==> config.mk <==
export PLATFORM = ihp-sg13g2
export DESIGN_NAME = icache_refill_ctrl
export DESIGN_NICKNAME = d
export VERILOG_FILES = /design/src/rtl/icache_refill_ctrl.sv
export SDC_FILE = /design/constraint.sdc
export NUM_CORES = 1
export LEC_CHECK = 0
export ABC_CLOCK_PERIOD_IN_PS = 1500
export BUFFER_PORTS_ARGS = -buffer_cell sg13g2_buf_1
export CAP_MARGIN = 15
export CORE_ASPECT_RATIO = 0.9
export CORE_MARGIN = 24
export CORE_UTILIZATION = 43
export CTS_CLUSTER_SIZE = 4
export DETAILED_ROUTE_END_ITERATION = 8
export GPL_TIMING_DRIVEN = 0
export PLACE_DENSITY = 0.84
export SYNTH_ARGS = -nofsm -noshare
export SYNTH_HDL_FRONTEND = slang
export SYNTH_SLANG_ARGS = --single-unit
export TNS_END_PERCENT = 50
==> constraint.sdc <==
create_clock -name clk -period 1.5 [get_ports clk]
set_clock_uncertainty 0.1 [all_clocks]
set_input_delay 0.3 -clock clk [delete_from_list [all_inputs] [get_ports clk]]
set_output_delay 0.3 -clock clk [all_outputs]
set_load 0.01 [all_outputs]
==> src/rtl/icache_refill_ctrl.sv <==
// icache_refill_ctrl -- instruction-cache miss handling and line refill.
// On a lookup miss the controller latches the address and a round-robin
// victim way, requests the line from memory, writes each returned word into
// the data RAM, and finally writes the tag and valid bit for the victim way.
// Optional build macro: ICACHE_REFILL_PERF_EN adds a saturating miss counter
// on output miss_cnt.
module icache_refill_ctrl #(
  parameter int WAY_NUM    = 4,
  parameter int LINE_WORDS = 8,
  parameter int INDEX_W    = 7
) (
  input  logic                                        clk,
  input  logic                                        rst,
  input  logic                                        req_valid,
  input  logic [31:0]                                 req_addr,
  input  logic                                        lookup_hit,
  output logic                                        stall,
  output logic                                        rd_req,
  output logic [31:0]                                 rd_addr,
  input  logic                                        rd_rdy,
  input  logic                                        ret_valid,
  input  logic [31:0]                                 ret_data,
  output logic                                        wr_en,
  output logic [$clog2(WAY_NUM)-1:0]                  wr_way,
  output logic [INDEX_W-1:0]                          wr_index,
  output logic [$clog2(LINE_WORDS)-1:0]               wr_offset,
  output logic [31:0]                                 wr_data,
  output logic                                        tag_wr,
  output logic [32-INDEX_W-$clog2(LINE_WORDS)-2-1:0]  tag_data,
`ifdef ICACHE_REFILL_PERF_EN
  output logic [31:0]                                 miss_cnt,
`endif
  output logic                                        refill_done
);

  localparam int OFF_W  = $clog2(LINE_WORDS);
  localparam int WAY_W  = $clog2(WAY_NUM);
  localparam int IDX_LO = OFF_W + 2;              // first index bit above the byte offset
  localparam int TAG_W  = 32 - INDEX_W - IDX_LO;

  typedef enum logic [1:0] {IDLE, MISS, REFILL, DONE} state_t;

  state_t           state, state_nxt;
  logic [31:0]      addr_q;
  logic [WAY_W-1:0] victim_ptr;
  logic [WAY_W-1:0] victim_q;
  logic [OFF_W-1:0] word_cnt;
  logic             miss_start;
  logic             last_word;

  assign miss_start = (state == IDLE) && req_valid && !lookup_hit;
  assign last_word  = (state == REFILL) && ret_valid && (word_cnt == OFF_W'(LINE_WORDS - 1));

  // State register.
  // NOTE: sequential state uses non-blocking (<=) so every flop samples
  // pre-edge values regardless of block ordering.
  always_ff @(posedge clk or posedge rst) begin
    if (rst) state <= IDLE;
    else     state <= state_nxt;
  end

  // Next-state decode; stray handshakes outside their state fall through.
  always_comb begin
    // NOTE: assigning a default before the case keeps this purely
    // combinational; a missed branch would otherwise infer a latch.
    state_nxt = state;
    unique case (state)
      IDLE:    if (miss_start) state_nxt = MISS;
      MISS:    if (rd_rdy)     state_nxt = REFILL;
      REFILL:  if (last_word)  state_nxt = DONE;
      DONE:    state_nxt = IDLE;
      default: state_nxt = IDLE;
    endcase
  end

  // Miss context, word counter and round-robin victim pointer.
  always_ff @(posedge clk or posedge rst) begin
    if (rst) begin
      addr_q     <= '0;
      victim_q   <= '0;
      victim_ptr <= '0;
      word_cnt   <= '0;
    end else begin
      if (miss_start) begin
        addr_q   <= req_addr;
        victim_q <= victim_ptr;
      end
      if (state == REFILL && ret_valid) word_cnt <= word_cnt + 1'b1;
      else if (state == DONE)           word_cnt <= '0;
      if (state == DONE)
        victim_ptr <= (victim_ptr == WAY_W'(WAY_NUM - 1)) ? '0 : victim_ptr + 1'b1;
    end
  end

`ifdef ICACHE_REFILL_PERF_EN
  // Saturating count of IDLE->MISS transitions.
  always_ff @(posedge clk or posedge rst) begin
    if (rst)                                         miss_cnt <= '0;
    else if (miss_start && miss_cnt != 32'hFFFF_FFFF) miss_cnt <= miss_cnt + 32'd1;
  end
`endif

  // Output decode; address/data fields are zero except while they qualify a strobe.
  always_comb begin
    stall       = 1'b0;
    rd_req      = 1'b0;
    rd_addr     = '0;
    wr_en       = 1'b0;
    wr_way      = '0;
    wr_index    = '0;
    wr_offset   = '0;
    wr_data     = '0;
    tag_wr      = 1'b0;
    tag_data    = '0;
    refill_done = 1'b0;
    unique case (state)
      IDLE: stall = req_valid && !lookup_hit && !rst;
      MISS: begin
        stall   = 1'b1;
        rd_req  = 1'b1;
        rd_addr = {addr_q[31:IDX_LO], {IDX_LO{1'b0}}};
      end
      REFILL: begin
        stall = 1'b1;
        if (ret_valid) begin
          wr_en     = 1'b1;
          wr_way    = victim_q;
          wr_index  = addr_q[IDX_LO +: INDEX_W];
          wr_offset = word_cnt;
          wr_data   = ret_data;
        end
      end
      DONE: begin
        stall       = 1'b1;
        tag_wr      = 1'b1;
        refill_done = 1'b1;
        wr_way      = victim_q;
        wr_index    = addr_q[IDX_LO +: INDEX_W];
        tag_data    = addr_q[31 -: TAG_W];
      end
      default: ;
    endcase
  end

endmodule

# Word level (Yosys, flattened, before mapping)
# Cells that the tools add are included.
dict set report totals {
  regBits 41
  inputBits 70
  out_inout_bits 101
  wordCells 49
}
dict set report classes {
  n_addsub 2
  eq_ne 8
  mux 22
  reduce_logical 12
}
# op n
set ops {}
lappend ops {{32-bit 2-to-1 mux} 3}
lappend ops {{20-bit 2-to-1 mux} 1}
lappend ops {{7-bit case mux with 2 select lines} 1}
lappend ops {{3-bit 2-to-1 mux} 4}
lappend ops {{2-bit 2-to-1 mux} 5}
lappend ops {{2-bit case mux with 4 select lines} 1}
lappend ops {{7-bit 2-to-1 mux} 1}
lappend ops {{2-bit equality test (second input constant)} 3}
lappend ops {{1-bit logical AND} 6}
lappend ops {{2-bit != test (second input constant)} 3}
lappend ops {{1-bit 2-to-1 mux} 4}
lappend ops {{2-bit case mux with 2 select lines} 1}
lappend ops {{3-bit by 1-bit adder with 3-bit output (second input constant)} 1}
lappend ops {{3-bit equality test (second input constant)} 1}
lappend ops {{3-bit AND reduction} 1}
lappend ops {{3-bit OR reduction} 1}
lappend ops {{2-bit by 1-bit adder with 2-bit output (second input constant)} 1}
lappend ops {{2-bit by 1-bit equality test with 1-bit output (second input constant)} 1}
lappend ops {{1-bit logical NOT} 2}
lappend ops {{2-bit logical NOT} 1}
lappend ops {{1-bit case mux with 2 select lines} 1}
lappend ops {{2-bit nonzero test} 1}

# Logic depth before layout (Yosys ltp)
# Gate-level depths: netlist (run 1).
dict set report logic_depth {
  depth_word 5
  mapped_depth 5
  mapped_depth_nobuf 3
}

# Least setup slack after synthesis (run 1)
# No wires, ideal clock.
dict set report synth_timing {
  path_type {register to output}
  startpoint {register state[1]}
  endpoint {output port wr_data[23]}
  t_arrival_ns 0.773
  required_ns 1.100
  slack_ns 0.327
  stages_incl_launch_ff 6
  n_path_buf 2
  cell_sequence {dfrbpq_1 > nor2b_2 > and2_1 > buf_8 > buf_16 > and2_1}
}
dict set report synth_via {
  elab_chain_len 2
}
# item line_no
set synth_lines {}
lappend synth_lines {{start: declaration} 43} ;# state_t state, state_nxt;
lappend synth_lines {{start signal: assignment} 59} ;# else state <= state_nxt;
lappend synth_lines {{2-bit equality test} 116} ;# unique case (state)
lappend synth_lines {{32-bit 2-to-1 mux} 116}
lappend synth_lines {{end: declaration} 27} ;# output logic [31:0] wr_data,
# No other way between the ends.

# Worst setup path after layout (run 1)
dict set report layout_timing {
  startpoint {register state[1]}
  endpoint {output port wr_data[25]}
}
# The elaborated chain is that of the path after synthesis.

==> flow_summary.json, run 1 <==
{
  "critPathMaxStageDelay_ns": 0.20,
  "synthSimpleGateAreaFrac_pct": 27.3,
  "crit_chain": "nor2b_2 -> and2_1 -> buf_8 -> buf_16 -> buf_16 -> and2_1 -> buf_2",
  "min_period_over_period_pct": 98.1,
  "syn_inst": 207,
  "layout_min_cycle_time_ns": 1.47,
  "cts_root_buf": "buf_4",
  "required_ns": 1.10,
  "area_growth_pct": 46.3,
  "whs_ns": 0.157,
  "cts.clk_slew.worst_paths_ns": 0.04,
  "ys_seq_area_share_pct": 47.0,
  "synthTopCellsByArea": "dfrbpq_1, and2_1, mux2_1, buf_16, buf_8",
  "peakVddDrop_mv": 10.6,
  "synth_comb_area_leader": "simple AND/OR/NAND/NOR gates",
  "h-tree-depth": 3,
  "tightest_slew_ns": 0.236,
  "overflow": 0,
  "avgSynthCellArea_um2": 18.1,
  "place_area_um2": 5070,
  "cts_sinks": 36,
  "status": "finished clean",
  "cp-end-kind": "primary output",
  "synth_compound_area_share_pct": 1.06,
  "power.leakage_nw": 211,
  "ys_warn_count": 1,
  "worstSkewPairLatency_ns": 0.22,
  "timing_hold_violations_final": 0,
  "io_buffers": 160,
  "drv_slew": 0,
  "cp.arrival_ns": 1.07,
  "drtIter0Drc": 117,
  "ys_ff_latch": 36,
  "drtAntennaViolNets": 0,
  "grt_first_pass_wirelength_um": 15900,
  "path_buf_inv": 4,
  "die-area_um2": 20000,
  "first_global_vias": 2081,
  "dr.pass1.iters": 4,
  "powerDensity_nw_per_um2": 738,
  "fill_cells": 416,
  "synth_mux_area_share_pct": 14.5,
  "synth.top_cell.area_share_pct": 47.0,
  "critPathSlowestCell": "dfrbpq_2",
  "wirelength_um": 11600,
  "io_pins": 171,
  "rows": 22,
  "dieWidth_um": 146,
  "rsz0062_at_grt": "true",
  "cts_buffers": 9,
  "synth_ff_type": "dfrbpq_1",
  "cts_tree": "built",
  "initial_core_util_pct": 45.9,
  "drv_fanout": 0,
  "cts_buffer_depth": 2,
  "drc": 0,
  "hpwl_um": 9870,
  "drive_above_1_share_pct": 15.2,
  "wl_per_cell_um": 28.3,
  "hold_path_class": "input pin to flip-flop",
  "routabilityCongestion": 0.538,
  "utilization_pct": 67.1,
  "synth_area_um2": 3750,
  "grt_antenna_before_repair": 0,
  "fin_nets": 477,
  "hold_buffers": 0,
  "drv_cap": 0,
  "taps": 0,
  "path_delay_family": "buffers and inverters",
  "diodes": 0,
  "yosysMostFrequentCell": "and2_1",
  "yosys-top-cells-count": "and2_1, dfrbpq_1, mux2_1",
  "grt_use_total_pct": 7.47,
  "fmax_mhz": 680,
  "coreArea_um2": 8180,
  "crit_fanout": 8,
  "grt_max_degree": 9,
  "start_kind": "flip-flop",
  "synth_cell_types": 22,
  "synth-xor-area-share_pct": 0.773,
  "vias": 2054,
  "via_per_inst": 5.02,
  "die_y_um": 137,
  "yosys.area.top_type": "dfrbpq_1",
  "setup_violations": 0,
  "final_area_um2": 5490,
  "slew_headroom_pct": 90.6,
  "worstSetupPathType": "flip-flop to primary output"
}
[worst register-to-register path, stage by stage, from the launching register on]
cell and delay (ns):
dfrbpq_2 0.22, buf_1 0.10, nor2_2 0.08, nand3b_1 0.09, buf_2 0.12, buf_8 0.09, buf_1 0.18, mux2_1 0.19
[cells in the final DEF (no fill, tap or decap), drive strengths merged]
master | netlist | layout
a21o | 1 | 1
xnor2 | 1 | 1
and2 | 94 | 94
mux2 | 30 | 30
inv | 3 | 7
nand2b | 3 | 3
nor2 | 2 | 2
buf | 20 | 214
xor2 | 1 | 1
nor2b | 3 | 3
nand4 | 2 | 2
dfrbpq | 36 | 36
nand3b | 2 | 2
tielo | 1 | 5
nand2 | 1 | 1
o21ai | 3 | 3
nand3 | 4 | 4
[path summary, 6_finish.rpt]
path | from | endpoint | slack, ns | cells past startpoint
min in group asynchronous | rst | addr_q[19] | 0.33 | 3
min reg2reg | victim_ptr[0] | victim_ptr[0] | 0.19 | 1
max | state[1] | wr_data[25] | 0.03 | 7
max reg2reg | state[0] | addr_q[17] | 0.22 | 7
min | req_addr[27] | addr_q[27] | 0.16 | 2
max in group asynchronous | rst | addr_q[14] | 0.66 | 4
[logic make-up after synthesis]
group	count (synthesis)
mux	30
buf+inv	23
compound gates	4
other cells	1
simple gates	111
flops	36
xor+xnor	2
[layout make-up]
class	instances	area [um^2]	area share (%)
tie	5	36.3	0.661
clock buffer	9	131	2.38
multi-input combinational	147	1640	29.9
inverter	3	16.3	0.297
timing repair buffer	186	1550	28.2
sequential	36	1770	32.2
buffer	19	328	5.98
clock inverter	4	21.8	0.396
[metrics by stage]
stage                     instances  power (mW)  worst slack [ns]  TNS, ns
after detailed placement        389        3.47          -0.00933  -0.0166
after global placement          371        3.38           -0.0170   -0.512
after global routing            409        4.28           -0.0417   -0.541
after CTS                       406        3.99          0.000581        0
after floorplan                 211        2.96             0.267        0
final                           409        4.05            0.0290        0
[registers in the layout, indices dropped and copies added, names as in the netlist]
| register | count |
|---|---|
| addr_q | 27 |
| word_cnt | 3 |
| state | 2 |
| victim_ptr | 2 |
| victim_q | 2 |
[metal layers]
| layer | wire length (um) | global-route usage (%) | vias up |
|---|---|---|---|
| Metal3 | 3950 | 9.63 | 42 |
| Metal2 | 7440 | 22.0 | 934 |
| Metal5 | 0 | 0 | - |
| Metal1 | - | - | 1078 |
| Metal4 | 183 | 0 | 0 |
[report_power, final]
| part | total [mW] | internal [mW] | switching [mW] |
|---|---|---|---|
| Sequential | 2.15 | 1.94 | 0.215 |
| Clock | 0.454 | 0.228 | 0.226 |
| Combinational | 1.45 | 0.838 | 0.607 |
| Total | 4.05 | 3.01 | 1.05 |
[repair_timing]
action / 4_1_cts / 5_1_grt
pin swaps: 1 / 17
setup buffers: 5 / 3
gates resized for setup: 23 / 31
setup endpoints to repair: 80 / 70
No activity file was read; power rests on OpenSTA's default activity.
==> run 2, diff against run 1 <==
--- a/config.mk
+++ b/config.mk
@@ -18,4 +18,3 @@
 export SYNTH_ARGS = -nofsm -noshare
 export SYNTH_HDL_FRONTEND = slang
 export SYNTH_SLANG_ARGS = --single-unit
-export TNS_END_PERCENT = 50
==> constraint.sdc (replaced) <==
create_clock -name clk -period 1.5 [get_ports clk]
set_clock_uncertainty 0.1 [all_clocks]
set_input_delay 0.075 -clock clk [delete_from_list [all_inputs] [get_ports clk]]
set_output_delay 0.075 -clock clk [all_outputs]
set_load 0.01 [all_outputs]
==> run 2 against run 1 <==
Net effect: sequential power barely moved; fmax increased by 5.5%; first-iteration DRC count is 43% higher; sequential share of layout area down 1.2 points; via count rose by 5.6%; total power fell by 2.2%; register-to-register slack better by 0.08 ns; global-route usage grew 0.66 points; routed wire length is 5.3% higher; die area did not move; largest cell class unchanged.
==> flow_summary.json, run 2 (same netlist as run 1, synthesis figures left out) <==
{
  "largest_register_ffs": 27,
  "crit_fanout": 8,
  "die-area_um2": 20000,
  "taps": 0,
  "mostFrequentLayoutCell": "buf_1",
  "reg_top3": "addr_q (27), word_cnt (3)",
  "worstSetupPathType": "flip-flop to primary output",
  "first_global_vias": 2185,
  "dieWidth_um": 146,
  "grt_antenna_before_repair": 0,
  "critPathMaxStageDelay_ns": 0.23,
  "r2r_cells": 6,
  "h-tree-depth": 3,
  "drive_above_1_share_pct": 5.56,
  "rows": 22,
  "timing_hold_violations_final": 0,
  "setup_violations": 0,
  "cp-startpoint": "state[1]",
  "cts.clk_slew.worst_paths_ns": 0.04,
  "fmax_mhz": 717,
  "io_buffers": 160,
  "initial_core_util_pct": 45.9,
  "regToRegSetupSlack_ns": 0.30,
  "final_cell_mix": "buf_1, and2_1, dfrbpq_1",
  "pwr-share-clk_pct": 11.5,
  "cts_buffers": 9,
  "drc": 0,
  "seq_power_share_pct": 54.6,
  "required_ns": 1.32,
  "cts_root_buf": "buf_4",
  "worstSkewPairLatency_ns": 0.22,
  "tightest_slew_ns": 0.243,
  "drv_fanout": 0,
  "p_sw_mw": 1.04,
  "die_y_um": 137,
  "multi_input_area_um2": 1640,
  "start_kind": "flip-flop",
  "rsz0062_at_grt": "false",
  "min_period_over_period_pct": 93.0,
  "cts_buffer_depth": 2,
  "cts_tree": "built",
  "wl_metal2_um": 7790,
  "grt_max_degree": 9,
  "area_growth_pct": 52.2,
  "regMostFlops": "addr_q",
  "fin_nets": 500,
  "peakVddDrop_mv": 9.38,
  "coreArea_um2": 8180,
  "dr.pass1.iters": 4,
  "cp.arrival_ns": 1.22,
  "crit_chain": "nor2b_2 -> and2_1 -> buf_8 -> buf_16 -> buf_1 -> and2_1 -> buf_1",
  "hpwl_um": 9870,
  "drv_cap": 0,
  "wl_metal3_um": 3960,
  "tns_ns": 0,
  "cellInternalPower_mw": 2.92,
  "grt_first_pass_wirelength_um": 17200,
  "wl_metal4_um": 443,
  "powerDensity_nw_per_um2": 694,
  "grt_use_total_pct": 8.12,
  "regArea_um2": 1770,
  "drtAntennaViolNets": 0,
  "layout_min_cycle_time_ns": 1.39,
  "p_comb_share_pct": 33.8,
  "cts_sinks": 36,
  "overflow": 0,
  "wl_per_cell_um": 28.2,
  "drtIter0Drc": 167,
  "drv_slew": 0,
  "diodes": 0,
  "whs_ns": 0.108,
  "routabilityCongestion": 0.538,
  "cp-end-kind": "primary output",
  "swShare_pct": 26.3,
  "vias": 2168,
  "wirelength_um": 12200,
  "r2r-end": "addr_q[21]",
  "via_per_inst": 5.02,
  "io_pins": 171,
  "slew_headroom_pct": 90.3,
  "status": "finished clean",
  "hold_path_class": "input pin to asynchronous set/reset pin",
  "r2r-start": "state[0]",
  "critPathSlowestCell": "dfrbpq_2",
  "fill_cells": 388,
  "power.leakage_nw": 202
}
run 2: changes by cell type in the layout (fill, tap and decap cells not counted), moves of 3 or more:
cell           change
buf_4              -3
buf_2             -29
buf_1             +30
buf_16             -3
dlygate4sd3_1     +29
run 2: what timing repair did:
item                                    in CTS  in global routing
pin swaps                                    0                  0
setup buffers                                1                  0
hold buffers                                29                  0
endpoints found under the setup margin      23                 44
resized for setup                            0                  2
endpoints found under the hold margin       30                  0
run 2: critical path, delay by kind of cell (launching register included):
kind	cells	cell delay [ns]
buf+inv	4	0.40
flops	1	0.23
simple gates	3	0.36
run 2: cell type report:
| class | count | area share [%] |
|---|---|---|
| Timing Repair Buffer | 208 | 31.0 |
| Sequential cell | 36 | 30.9 |
| Multi-Input combinational cell | 147 | 28.7 |
| Buffer | 20 | 5.78 |
| Clock buffer | 9 | 2.29 |
| Tie cell | 5 | 0.635 |
| Clock inverter | 4 | 0.381 |
| Inverter | 3 | 0.286 |
run 2: power groups by stage:
stage | Sequential, mW | Combinational (mW) | Clock, mW
CTS | 2.16 | 1.35 | 0.456
floorplan | 2.10 | 0.861 | 0
global placement | 2.16 | 1.22 | 0
global route | 2.21 | 1.47 | 0.506
detailed placement | 2.17 | 1.29 | 0
finish | 2.16 | 1.34 | 0.456
run 2: metrics by stage:
step           cell area [um^2]  power [mW]  util (%)  setup WS [ns]  cells
6_report                   5710        3.96      69.8          0.105    432
5_1_grt                    5710        4.18      69.8         0.0109    432
4_1_cts                    5710        3.97      69.8         0.0351    432
3_5_place_dp               5070        3.47      62.0          0.216    389
3_3_place_gp               4940        3.38      60.4          0.208    371
2_1_floorplan              3780        2.96         -          0.492    211
run 2: worst max-delay path by stage:
stage | end | depth (start not counted)
5_1_grt | tag_data[15] | 6
2_1_floorplan | addr_q[10] | 1
3_5_place_dp | wr_data[15] | 7
3_3_place_gp | addr_q[11] | 2
4_1_cts | wr_data[15] | 7
6_report | wr_data[15] | 7
run 2: routing by layer:
layer   up-vias  share of wire, %  GRT usage (%)
Metal1     1128                 -              -
Metal2      971                64           25.1
Metal3       69                32           9.65
Metal4        0               3.6              0
Metal5        -                 0              0
==> run 3, diff against run 2 <==
--- a/config.mk
+++ b/config.mk
@@ -6,15 +6,15 @@
 export NUM_CORES = 1
 export LEC_CHECK = 0
 export ABC_CLOCK_PERIOD_IN_PS = 1500
-export BUFFER_PORTS_ARGS = -buffer_cell sg13g2_buf_1
 export CAP_MARGIN = 15
 export CORE_ASPECT_RATIO = 0.9
 export CORE_MARGIN = 24
-export CORE_UTILIZATION = 43
+export CORE_UTILIZATION = 62
 export CTS_CLUSTER_SIZE = 4
 export DETAILED_ROUTE_END_ITERATION = 8
+export DONT_BUFFER_PORTS = 1
 export GPL_TIMING_DRIVEN = 0
-export PLACE_DENSITY = 0.84
+export PLACE_DENSITY = 0.83
 export SYNTH_ARGS = -nofsm -noshare
 export SYNTH_HDL_FRONTEND = slang
 export SYNTH_SLANG_ARGS = --single-unit
==> run 3 against run 2 <==
Net effect: register-to-register slack better by 0.02 ns; die area down 21%; critical path type unchanged; largest power group unchanged; final area down 20%; global-route usage up 0.88 points; non-clock buffer count down 161; routed wire length down 12%; setup slack worse by 0.0066 ns; critical endpoint is now tag_data[10]; fmax down 0.47%.
==> flow_summary.json, run 3 (same netlist as run 1, synthesis figures left out) <==
{
  "io_pins": 171,
  "dp_cells": 227,
  "critPathSlowestCell": "dfrbpq_2",
  "peakVddDrop_mv": 21.3,
  "tightest_slew_ns": 0.238,
  "diodes": 0,
  "postCtsSetupRepairBufs": 0,
  "pwr-share-clk_pct": 11.9,
  "drv_slew": 0,
  "worstSkewPairLatency_ns": 0.22,
  "drv_cap": 0,
  "coreArea_um2": 5550,
  "worstSetupPathType": "flip-flop to primary output",
  "grt_use_total_pct": 9.00,
  "start_kind": "flip-flop",
  "taps": 0,
  "drv_fanout": 0,
  "first_global_vias": 1726,
  "cts_buffer_depth": 2,
  "required_ns": 1.32,
  "setup_violations": 0,
  "grt_max_degree": 11,
  "hpwl_um": 8770,
  "r2r-end": "addr_q[6]",
  "h-tree-depth": 3,
  "dieWidth_um": 130,
  "cp-end-kind": "primary output",
  "p_sw_uw": 978,
  "hp-start": "ret_valid",
  "hold_path_class": "input pin to flip-flop",
  "rsz0062_at_grt": "false",
  "critPathMaxStageDelay_ns": 0.23,
  "fmax_mhz": 713,
  "drtIter0Drc": 67,
  "regMostFlops": "addr_q",
  "power.leakage_nw": 110,
  "r2r-start": "state[0]",
  "cellInternalPower_mw": 2.77,
  "wirelength_um": 10800,
  "cts_root_buf": "buf_4",
  "cp-startpoint": "state[0]",
  "rows": 18,
  "slew_headroom_pct": 90.5,
  "drtAntennaViolNets": 0,
  "regToRegSetupSlack_ns": 0.32,
  "status": "finished clean",
  "grt_antenna_before_repair": 0,
  "min_period_over_period_pct": 93.4,
  "mostFrequentLayoutCell": "and2_1",
  "overflow": 0,
  "whs_ns": 0.0166,
  "die-area_um2": 15800,
  "tns_ns": 0,
  "largest_register_ffs": 27,
  "drc": 0,
  "final_cell_mix": "and2_1, dfrbpq_1, mux2_1",
  "drive_above_1_share_pct": 9.23,
  "fin_nets": 339,
  "r2r_cells": 6,
  "crit_fanout": 8,
  "cts_buffers": 9,
  "crit_chain": "and2_1 -> buf_1 -> buf_2 -> buf_1 -> buf_2 -> and2_1",
  "reg_top3": "addr_q (27), word_cnt (3)",
  "cts_tree": "built",
  "layout_min_cycle_time_ns": 1.40,
  "cp.arrival_ns": 1.23,
  "p_comb_share_pct": 30.3,
  "cts_sinks": 36,
  "swShare_pct": 26.1,
  "powerDensity_nw_per_um2": 825,
  "io_buffers": 0,
  "critPathCapture": "tag_data[10]",
  "final_cells": 271,
  "die_y_um": 122,
  "grt_first_pass_wirelength_um": 15100,
  "area_growth_pct": 21.1,
  "wl_per_cell_um": 39.7,
  "seq_power_share_pct": 57.8,
  "routabilityCongestion": 0.565,
  "via_per_inst": 6.00,
  "initial_core_util_pct": 67.6,
  "timing_hold_violations_final": 0,
  "dr.pass1.iters": 4,
  "vias": 1625,
  "cts.clk_slew.worst_paths_ns": 0.04
}
[run 3: cell count changes in the layout (fill, tap and decap cells not counted), sizes merged]
| cell | before | now |
|---|---|---|
| buf | 208 | 47 |
[run 3: power by group through the flow]
| stage | sequential, mW | combinational, mW | clock [mW] |
|---|---|---|---|
| finish | 2.17 | 1.14 | 0.446 |
| global route | 2.22 | 1.23 | 0.495 |
| CTS | 2.16 | 1.13 | 0.453 |
| detailed placement | 2.16 | 1.09 | 0 |
| global placement | 2.15 | 1.01 | 0 |
| floorplan | 2.10 | 0.861 | 0 |
[run 3: worst min path at each step]
stage	depth (start not counted)	slack (ns)	endpoint
6_report	3	0.02	word_cnt[2]
5_1_grt	3	0.008	word_cnt[2]
4_1_cts	3	0.003	word_cnt[2]
3_5_place_dp	1	0.10	state[1]
3_3_place_gp	2	0.09	word_cnt[0]
2_1_floorplan	2	0.08	word_cnt[0]
[run 3: layout make-up]
class                           count  area, um^2
Timing Repair Buffer               47         606
Buffer                             20         330
Clock buffer                        9         131
Clock inverter                      4        21.8
Sequential cell                    36        1770
Tie cell                            5        36.3
Multi-Input combinational cell    147        1640
Inverter                            3        16.3
Fill cell                         177        1010
[run 3: layer usage]
metal	part of all wire, %	vias to the layer above	wire, um	GRT usage [%]
Metal1	-	804	-	-
Metal2	56	802	6050	23.9
Metal3	42	19	4550	13.6
Metal4	1.4	0	154	0
Metal5	0	-	0	0
[run 3: repair_timing]
action / CTS / global route
hold endpoints to repair: 31 / 0
resized for setup: 0 / 3
setup endpoints to repair: 0 / 32
hold buffers: 29 / 0
[run 3: per-stage QoR]
stage                     utilization (%)  cell area, um^2  setup WS (ns)  total power, mW
after floorplan                         -             3780          0.492             2.96
final                                81.9             4550         0.0984             3.75
after CTS                            81.5             4530         0.0146             3.75
after detailed placement             70.2             3900          0.264             3.25
after global routing                 81.9             4550        0.00917             3.95
after global placement               68.1             3780          0.329             3.16
[run 3: worst max-delay path: cells and delay by family, from the launching register on]
kind | cells | cell delay, ns
buffers and inverters | 4 | 0.53
DFF | 1 | 0.23
and+or+nand+nor | 2 | 0.25
